**src/rtl/pc_predict_pkg.sv**
```systemverilog
// Shared types and constants for the fetch PC predictor and its BTB.
package pc_predict_pkg;

    typedef logic [31:0] word_t;
    typedef logic [1:0]  pred_ctr_t;

    localparam pred_ctr_t CTR_SNT = 2'b00;
    localparam pred_ctr_t CTR_WNT = 2'b01;
    localparam pred_ctr_t CTR_WT  = 2'b10;
    localparam pred_ctr_t CTR_ST  = 2'b11;

    // tag holds the whole word address (pc[31:2]); the index bits inside it
    // always match for a given slot, so comparing them is harmless and keeps
    // the struct independent of BTB depth.
    typedef struct packed {
        logic        valid;
        logic [29:0] tag;
        logic [29:0] target;
    } btb_entry_t;

    // Two-bit saturating counter step.
    function automatic pred_ctr_t ctr_step(pred_ctr_t c, logic taken);
        pred_ctr_t r;
        r = c;
        if (taken && c != CTR_ST)
            r = c + 2'd1;
        else if (!taken && c != CTR_SNT)
            r = c - 2'd1;
        return r;
    endfunction

endpackage

```
**src/rtl/pc_predict_if.sv**
```systemverilog
// Fetch-side bus: pipeline control and EX feedback in, fetch PC and prediction out.
interface pc_predict_if;
    import pc_predict_pkg::*;

    logic  ihit;
    logic  stall;
    logic  redirect_en;
    word_t redirect_addr;
    logic  upd_en;
    word_t upd_pc;
    word_t upd_target;
    logic  upd_taken;
    word_t imemaddr;
    word_t next_imemaddr;
    logic  pred_taken;
    word_t pred_target;

    modport master (
        output ihit, stall, redirect_en, redirect_addr,
        output upd_en, upd_pc, upd_target, upd_taken,
        input  imemaddr, next_imemaddr, pred_taken, pred_target
    );

    modport slave (
        input  ihit, stall, redirect_en, redirect_addr,
        input  upd_en, upd_pc, upd_target, upd_taken,
        output imemaddr, next_imemaddr, pred_taken, pred_target
    );

endinterface

```
**src/rtl/pc_predict_btb_table.sv**
```systemverilog
// Direct-mapped BTB: entry array plus 2-bit counters, one combinational read
// port and one synchronous training port. Addresses are word addresses (pc[31:2]).
module btb_table
    import pc_predict_pkg::*;
#(
    parameter int        BTB_ENTRIES = 16,
    parameter pred_ctr_t CTR_INIT    = CTR_WT
) (
    input  logic        clk_i,
    input  logic        rst_i,
    input  logic [29:0] rd_wa_i,
    output logic        rd_hit_o,
    output pred_ctr_t   rd_ctr_o,
    output logic [29:0] rd_target_o,
    input  logic        wr_en_i,
    input  logic [29:0] wr_wa_i,
    input  logic [29:0] wr_target_i,
    input  logic        wr_taken_i
);

    localparam int IDX_W = $clog2(BTB_ENTRIES);

    btb_entry_t ent_q [BTB_ENTRIES];
    pred_ctr_t  ctr_q [BTB_ENTRIES];

    logic [IDX_W-1:0] rd_idx;
    logic [IDX_W-1:0] wr_idx;
    logic             wr_hit;

    assign rd_idx = rd_wa_i[IDX_W-1:0];
    assign wr_idx = wr_wa_i[IDX_W-1:0];

    // Read port: plain array read, so a same-cycle write is not visible until after the edge.
    always_comb begin
        rd_hit_o    = ent_q[rd_idx].valid && (ent_q[rd_idx].tag == rd_wa_i);
        rd_ctr_o    = ctr_q[rd_idx];
        rd_target_o = rd_hit_o ? ent_q[rd_idx].target : '0;
    end

    assign wr_hit = ent_q[wr_idx].valid && (ent_q[wr_idx].tag == wr_wa_i);

    // Training: hits adjust the counter (taken also refreshes target), taken misses
    // allocate over whatever was in the slot, not-taken misses leave the table alone.
    always_ff @(posedge clk_i) begin
        if (rst_i) begin
            for (int i = 0; i < BTB_ENTRIES; i++) begin
                ent_q[i] <= '0;
                ctr_q[i] <= CTR_WNT;
            end
        end else if (wr_en_i) begin
            if (wr_hit) begin
                ctr_q[wr_idx] <= ctr_step(ctr_q[wr_idx], wr_taken_i);
                if (wr_taken_i)
                    ent_q[wr_idx].target <= wr_target_i;
            end else if (wr_taken_i) begin
                ent_q[wr_idx] <= '{valid: 1'b1, tag: wr_wa_i, target: wr_target_i};
                ctr_q[wr_idx] <= CTR_INIT;
            end
        end
    end

endmodule

```
**src/rtl/pc_predict.sv**
```systemverilog
// Fetch PC register with next-PC priority and BTB-based zero-cycle prediction.
module pc_predict
    import pc_predict_pkg::*;
#(
    parameter word_t     PC_INIT     = 32'd0,
    parameter int        BTB_ENTRIES = 16,
    parameter pred_ctr_t CTR_INIT    = CTR_WT
) (
    input  logic        CLK,
    input  logic        RST,
    pc_predict_if.slave bus
);

    word_t       pc_q;
    word_t       pc_d;
    logic        btb_hit;
    pred_ctr_t   btb_ctr;
    logic [29:0] btb_tgt;
    logic        pred_taken;
    word_t       pred_target;

    btb_table #(
        .BTB_ENTRIES (BTB_ENTRIES),
        .CTR_INIT    (CTR_INIT)
    ) u_btb (
        .clk_i       (CLK),
        .rst_i       (RST),
        .rd_wa_i     (pc_q[31:2]),
        .rd_hit_o    (btb_hit),
        .rd_ctr_o    (btb_ctr),
        .rd_target_o (btb_tgt),
        .wr_en_i     (bus.upd_en),
        .wr_wa_i     (bus.upd_pc[31:2]),
        .wr_target_i (bus.upd_target[31:2]),
        .wr_taken_i  (bus.upd_taken)
    );

    assign pred_taken  = btb_hit && btb_ctr[1];
    assign pred_target = {btb_tgt, 2'b00};

    // Next fetch PC: reset, then EX redirect (overrides hold), then hold, then prediction, then sequential.
    always_comb begin
        pc_d = pc_q + 32'd4;
        if (RST)
            pc_d = PC_INIT;
        else if (bus.redirect_en)
            pc_d = {bus.redirect_addr[31:2], 2'b00};
        else if (!bus.ihit || bus.stall)
            pc_d = pc_q;
        else if (pred_taken)
            pc_d = pred_target;
    end

    // Fetch PC register.
    always_ff @(posedge CLK) begin
        if (RST)
            pc_q <= PC_INIT;
        else
            pc_q <= pc_d;
    end

    assign bus.imemaddr      = pc_q;
    assign bus.next_imemaddr = pc_d;
    assign bus.pred_taken    = pred_taken;
    assign bus.pred_target   = pred_target;

    // Byte-offset bits of incoming addresses are deliberately dropped.
    logic unused_lsbs;
    assign unused_lsbs = ^{bus.redirect_addr[1:0], bus.upd_pc[1:0], bus.upd_target[1:0]};

endmodule
```
**src/flat_wrapper.sv**
```systemverilog
// flat-port wrapper written by rule: the top's interface ports become plain ports
module pc_predict_flat import pc_predict_pkg::*;
#(
    parameter word_t     PC_INIT     = 32'd0,
    parameter int        BTB_ENTRIES = 16,
    parameter pred_ctr_t CTR_INIT    = CTR_WT
)
  (CLK, RST, bus_ihit, bus_stall, bus_redirect_en, bus_redirect_addr, bus_upd_en, bus_upd_pc, bus_upd_target, bus_upd_taken, bus_imemaddr, bus_next_imemaddr, bus_pred_taken, bus_pred_target);
  pc_predict_if bus_i ();
  input  logic CLK;
  input  logic RST;
  input wire logic [$bits(bus_i.ihit)-1:0] bus_ihit;
  input wire logic [$bits(bus_i.stall)-1:0] bus_stall;
  input wire logic [$bits(bus_i.redirect_en)-1:0] bus_redirect_en;
  input wire logic [$bits(bus_i.redirect_addr)-1:0] bus_redirect_addr;
  input wire logic [$bits(bus_i.upd_en)-1:0] bus_upd_en;
  input wire logic [$bits(bus_i.upd_pc)-1:0] bus_upd_pc;
  input wire logic [$bits(bus_i.upd_target)-1:0] bus_upd_target;
  input wire logic [$bits(bus_i.upd_taken)-1:0] bus_upd_taken;
  output wire logic [$bits(bus_i.imemaddr)-1:0] bus_imemaddr;
  output wire logic [$bits(bus_i.next_imemaddr)-1:0] bus_next_imemaddr;
  output wire logic [$bits(bus_i.pred_taken)-1:0] bus_pred_taken;
  output wire logic [$bits(bus_i.pred_target)-1:0] bus_pred_target;
  assign bus_i.ihit = bus_ihit;
  assign bus_i.stall = bus_stall;
  assign bus_i.redirect_en = bus_redirect_en;
  assign bus_i.redirect_addr = bus_redirect_addr;
  assign bus_i.upd_en = bus_upd_en;
  assign bus_i.upd_pc = bus_upd_pc;
  assign bus_i.upd_target = bus_upd_target;
  assign bus_i.upd_taken = bus_upd_taken;
  assign bus_imemaddr = bus_i.imemaddr;
  assign bus_next_imemaddr = bus_i.next_imemaddr;
  assign bus_pred_taken = bus_i.pred_taken;
  assign bus_pred_target = bus_i.pred_target;
  pc_predict #(.PC_INIT(PC_INIT), .BTB_ENTRIES(BTB_ENTRIES), .CTR_INIT(CTR_INIT)) u_core (.CLK(CLK), .RST(RST), .bus(bus_i));
endmodule
```
**config.mk**
```make
export PLATFORM = asap7
export DESIGN_NAME = pc_predict_flat
export DESIGN_NICKNAME = d
export VERILOG_FILES = /design/src/rtl/pc_predict_pkg.sv /design/src/rtl/pc_predict_if.sv /design/src/rtl/pc_predict_btb_table.sv /design/src/rtl/pc_predict.sv /design/src/flat_wrapper.sv
export SDC_FILE = /design/constraint.sdc
export NUM_CORES = 2
export LEC_CHECK = 0
export ABC_AREA = 1
export BUFFER_PORTS_ARGS = -buffer_cell BUFx2_ASAP7_75t_R
export CORE_UTILIZATION = 35
export CORNER = WC
export CTS_CLUSTER_DIAMETER = 25
export DETAILED_ROUTE_END_ITERATION = 8
export PLACE_DENSITY_LB_ADDON = 0.12
export SLEW_MARGIN = 20
export SYNTH_ARGS = -nofsm -noshare
export SYNTH_HDL_FRONTEND = slang
export SYNTH_HIERARCHICAL = 1
export SYNTH_MINIMUM_KEEP_SIZE = 0
export SYNTH_SLANG_ARGS = --single-unit
```
**constraint.sdc**
```tcl
# times in ps, capacitances in fF
create_clock -name CLK -period 2120 [get_ports CLK]
set_clock_uncertainty 5 [all_clocks]
set_input_delay 106 -clock CLK [delete_from_list [all_inputs] [get_ports CLK]]
set_output_delay 106 -clock CLK [all_outputs]
set_load 1 [all_outputs]
```
==> Yosys cells after proc, flatten, opt, wreduce, memory -nomap -nowiden <==
Memories as Yosys holds them, arrays and structs flattened. A register that Yosys moved wholly into a read port is not among the register bits.
Cells that the tools add are included.
{ "totals": {"regBits": 32, "ram_bits": 1008, "output_inout_bits": 97, "elab_cells": 57, "mem_count": 2} }
{ "classes": {"n_addsub": 3, "n_eq_ne": 3, "n_mux": 35, "n_bitwise": 2, "reduce_logical": 11} }
{ "memory_table": {"columns": ["memory", "depth", "width", "rd", "rd_clocked_by_memory_dff", "write_ports", "line", "source"], "rows": [
  ["u_core.u_btb.ent_q", 16, 61, 2, 1, 16, "pc_predict_btb_table.sv:23", "btb_entry_t ent_q [BTB_ENTRIES];"],
  ["u_core.u_btb.ctr_q", 16, 2, 2, 1, 16, "pc_predict_btb_table.sv:24", "pred_ctr_t ctr_q [BTB_ENTRIES];"]
]} }
{ "op_table": {"columns": ["operator", "count"], "rows": [
  ["32-bit 2-to-1 mux", 4],
  ["61-bit 2-to-1 mux", 1],
  ["61-bit OR reduction", 1],
  ["30-bit equality test", 2],
  ["30-bit 2-to-1 mux", 2],
  ["32-bit by 3-bit adder with 32-bit output, second input constant", 1],
  ["1-bit 2-to-1 mux", 16],
  ["2-bit 2-to-1 mux", 8],
  ["4-bit 2-to-1 mux", 4],
  ["1-bit logical AND", 5],
  ["2-bit by 1-bit adder with 2-bit output, second input constant", 1],
  ["1-bit logical NOT", 2],
  ["2-bit inequality test, second input constant", 1],
  ["1-bit OR", 2],
  ["2-bit nonzero test", 1],
  ["2-bit OR reduction", 1],
  ["2-bit by 1-bit subtractor with 2-bit output, second input constant", 1],
  ["1-bit logical OR", 1]
]} }

==> Depth between registers and ports, before layout <==
An unclocked memory read counts as a cell.
{ "depth": {"ltp_word": 10, "ltp_mapped": 25} }

==> Modules after synthesis <==
Netlist, hierarchy kept.
{ "by_module_without_submodules": {"columns": ["module", "n_inst", "cells_per_inst", "area_each_um2", "seq_area_each_um2"], "rows": [
  ["btb_table", 1, 7003, 835.711, 279.644],
  ["pc_predict", 1, 413, 46.831, 9.331]
]} }

==> Worst setup path after synthesis <==
No wires, ideal clock.
{ "synth_path": {"path_type": "reg2out", "startpoint": "reg u_core.pc_q[2], in the netlist u_core/bus.imemaddr[2]", "endpoint": "out bus_next_imemaddr[5]", "arrival_time_ps": 958.1, "slack_ps": 1050.9, "path_stages_with_launch": 24, "path_buffers": 5, "cell_sequence": "DFFHQNx1 INVx1 BUFx2 AND2x2 INVx1 BUFx2 BUFx2 OAI22x1 OR3x1 AOI21x1 NOR2x1 XOR2x2 NOR3x1 NAND2x1 NOR2x1 NAND2x1 BUFx2 NOR2x1 NAND2x2 INVx4 NOR2x1 BUFx3 AND3x1 OA21x2"} }
{ "synth_via": {"elab_chain_cells": 7} }
{ "synth_lines": {"columns": ["element", "line", "source"], "rows": [
  ["start, declared", "pc_predict.sv:14", "word_t pc_q;"],
  ["start signal, assigned", "pc_predict.sv:59", "pc_q <= pc_d;"],
  ["30-bit equality test", "pc_predict_btb_table.sv:35", "rd_hit_o = ent_q[rd_idx].valid && (ent_q[rd_idx].tag == rd_wa_i);"],
  ["1-bit logical AND", "pc_predict_btb_table.sv:35", null],
  ["via u_core.btb_hit", "pc_predict.sv:16", "logic btb_hit;"],
  ["1-bit logical AND", "pc_predict.sv:38", "assign pred_taken = btb_hit && btb_ctr[1];"],
  ["via bus_pred_taken", "flat_wrapper.sv:22", "output wire logic [$bits(bus_i.pred_taken)-1:0] bus_pred_taken;"],
  ["32-bit 2-to-1 mux", "pc_predict.sv:50", "else if (pred_taken)"],
  ["32-bit 2-to-1 mux", "pc_predict.sv:48", "else if (!bus.ihit || bus.stall)"],
  ["32-bit 2-to-1 mux", "pc_predict.sv:46", "else if (bus.redirect_en)"],
  ["32-bit 2-to-1 mux", "pc_predict.sv:44", "if (RST)"],
  ["end, declared", "flat_wrapper.sv:21", "output wire logic [$bits(bus_i.next_imemaddr)-1:0] bus_next_imemaddr;"]
]} }
The timed path passes the listed nets, and every way through them passes these cells.

==> Worst setup path in the final report <==
{ "layout_path": {"startpoint": "reg u_core.pc_q[3], in the netlist u_core/bus.imemaddr[3]", "endpoint": "out bus_next_imemaddr[13]"} }
{ "layout_via": {"elab_chain_cells": 7} }
{ "layout_lines": {"columns": ["element", "line"], "rows": [
  ["30-bit equality test *", "pc_predict_btb_table.sv:35"],
  ["1-bit logical AND *", "pc_predict_btb_table.sv:35"],
  ["via u_core.btb_hit", "pc_predict.sv:16"],
  ["30-bit 2-to-1 mux or 1-bit logical AND (tied branches)", "pc_predict_btb_table.sv:37, pc_predict.sv:38"],
  ["32-bit 2-to-1 mux *", "pc_predict.sv:50"],
  ["32-bit 2-to-1 mux *", "pc_predict.sv:48"],
  ["32-bit 2-to-1 mux *", "pc_predict.sv:46"],
  ["32-bit 2-to-1 mux *", "pc_predict.sv:44"]
]} }
Mark *: on every way through the listed nets, which the timed path passes. The rest lies on a longest branch.

==> flow_summary.toml <==
[logic_synthesis]
synthesis.instances = 7398
synthesis.area_um2 = 881
synth_area_per_cell_um2 = 0.119
ys_warn_count = 34

[cts]
cts_hold_buf = 26
clockBufferDepth = 3
htreeDepth = 2
clk_latency_ps = 152
clkSinkCount = 991
cts_buffers = 61
cts_resized = 0
path_clk_slew_ps = 24
postCtsSetupBuffers = 0
root_buffer = "BUFx16f"
cts_tree = "done"

[drt]
route.m3.wl_mm = 15.0
ant_nets = 0
dr_wl_m4_mm = 2.26
drt-total-wl_mm = 29.5
first_iter_violations = 1382
num_vias = 65100
avgRoutedWirePerCell_um = 4.02
drc = 0
dr.pass1.iters = 5
drt-m2-wl_mm = 11.5
vias_per_cell = 8.86

[setup_path]
crit_type = "reg -> out"
r2r_end = "u_core/bus.imemaddr[16]"
rr_startpoint = "u_core/bus.imemaddr[3]"
arrival_ps = 1563
crit_path_top_delay_cell = "BUFx2"
cp.required_ps = 2009
reg2reg_slack_ps = 705
critPathMostFrequentCell = "NOR2x1"
path_cells = "INVx4 > INVx4 > NOR2x1 > BUFx2 > AO22x1 > OR3x1 > AOI21x1 > NOR2x1 > XOR2x2 > NOR3x1 > NAND2x1 > NOR2x1 > NAND2x1 > NOR2x1 > NAND2x2 > BUFx2 > NOR2x1 > AOI21x1 > AOI21x1 > AOI21x1 > BUFx2"
setup.worst_path.end_class = "primary output"
start_kind = "flop"
reg2reg_depth = 20
startpoint = "u_core/bus.imemaddr[3]"
max_stage_delay_ps = 132
worstPathMaxFanout = 45

[sta]
slew_headroom_pct = 16.0
rsz0062_at_grt = "no"
max_freq_mhz = 597
finalWorstSetupSlack_ps = 446
setup_viol = 0
fin_crit_sh_pct = 79.0
fin_crit_ps = 1674
final_hold_viol_count = 0
worstMarginPinSlew_ps = 269
tns_ps = 0
drv_slew = 0

[global_routing]
gr-usage-m4_pct = 2.25
top_usage_layer = "M2"
grt_overflow = 0
grtUsageTotal_pct = 12.5
grt_use_m2_pct = 28.9
grt_pass1_vias = 54800
grt_max_degree = 124
m3_usage_pct = 27.1
grt_pass1_wl_mm = 39.9

[pwr]
power_mw = 1.05
powerDensity_nw_per_um2 = 1200
ir_drop_v = 0.000830
total_leakage_power_nw = 11000

[placement]
post-dp-hpwl_mm = 18.2
port_buffers = 191
pre_cts_ws_ps = 614
gp_congestion = 0.585
dpl_cell_area_um2 = 834

[finish]
syn2layout_area_growth_pct = -0.426
nNetsFinal = 6839
filler_cell_count = 12200
multi_input_area_um2 = 454
diodes = 0
seq_area_um2 = 289
drive_gt1_share_pct = 17.4
final_area_um2 = 877

[floorplanning]
io_pins = 200
die_x_um = 52.2
rows = 185
coreArea_um2 = 2500
die-area_um2 = 2720
start_util_pct = 35.2
die_h_um = 52.2

[min_path]
hold_depth = 2
hp-class = "in -> reg"
min_from = "bus_upd_target[23]"
hold_end = "u_core/u_btb/ent_q[11][21]"

[flow_run]
cap_violations = 0

[status]
outcome = "complete, no violations"
==> critical path, delay by kind of cell (launching register included) <==
kind / cells / cell delay (ps)
AO/OA/AOI/OAI: 5 / 187
XOR/XNOR: 1 / 59
buffers and inverters: 5 / 454
flip-flops: 1 / 116
AND/OR/NAND/NOR: 10 / 556
==> flip-flops by register name (all words and copies together), names as in the netlist <==
register             flops
u_core/bus.imemaddr     32
u_core/u_btb/ent_q     927
u_core/u_btb/ctr_q      32
==> per-stage QoR <==
step                util [%]  hold WS (ps)  std cells
floorplan                  -          69.1       7399
global placement        33.3          71.7       7163
detailed placement      33.3          72.0       7173
CTS                     34.8         0.676       7314
global route            35.0          7.99       7345
finish                  35.0          18.1       7345
==> power by group <==
group / switching, mW / leakage [nW] / internal [mW]
sequential: 0.00376 / 2510 / 0.443
clock: 0.174 / 741 / 0.268
combinational: 0.101 / 7740 / 0.0530
total: 0.278 / 11000 / 0.764
==> worst max path at each step <==
stage                     slack [ps]               endpoint  depth (start not counted)
after floorplan                 1053   bus_next_imemaddr[5]                         23
after global placement           617  bus_next_imemaddr[25]                         21
after detailed placement         614  bus_next_imemaddr[25]                         21
after CTS                        443  bus_next_imemaddr[25]                         21
after global routing             382  bus_next_imemaddr[13]                         21
final                            446  bus_next_imemaddr[13]                         21
==> cells in the final DEF (no fill, tap or decap), types with 5 or more instances in the layout <==
cell and count:
BUFx4f 19, BUFx24 59, BUFx16f 10, NOR3x1 47, NOR2x2 8, OA21x2 406
AND3x1 26, AND4x1 6, INVx4 8, AO22x1 35, BUFx6f 25, AOI221x1 14
OR2x2 30, OA211x2 61, INVx1 983, NAND2x2 9, OR3x1 62, OAI22x1 21
AO221x1 111, XNOR2x2 11, XOR2x2 12, BUFx10 23, NAND2x1 760, AO21x1 225
INVx5 5, AO32x1 491, NAND3x1 64, BUFx5 24, BUFx2 318, DFFHQNx1 991
INVx3 10, AOI22x1 35, NOR2x1 591, AND2x2 54, AOI21x1 364, OA22x2 32
BUFx3 28, INVx2 8, AOI211x1 5, OAI21x1 772
==> layout make-up <==
type	instances	share of cell area (%)
Clock inverter	16	0.351
Tie cell	2	0.00998
Multi-Input combinational cell	4263	51.8
Tap cell	557	1.85
Timing Repair Buffer	412	4.23
Sequential cell	991	33.0
Inverter	1005	5.12
Clock buffer	99	3.65
==> layer usage <==
layer / vias up / part of all wire [%]
M1: 23000 / -
M2: 37900 / 39
M3: 3702 / 51
M4: 442 / 7.7
M5: 2 / 2.5
M6: 2 / 0
M7: - / 0.014
No activity file was read; power rests on OpenSTA's default activity.
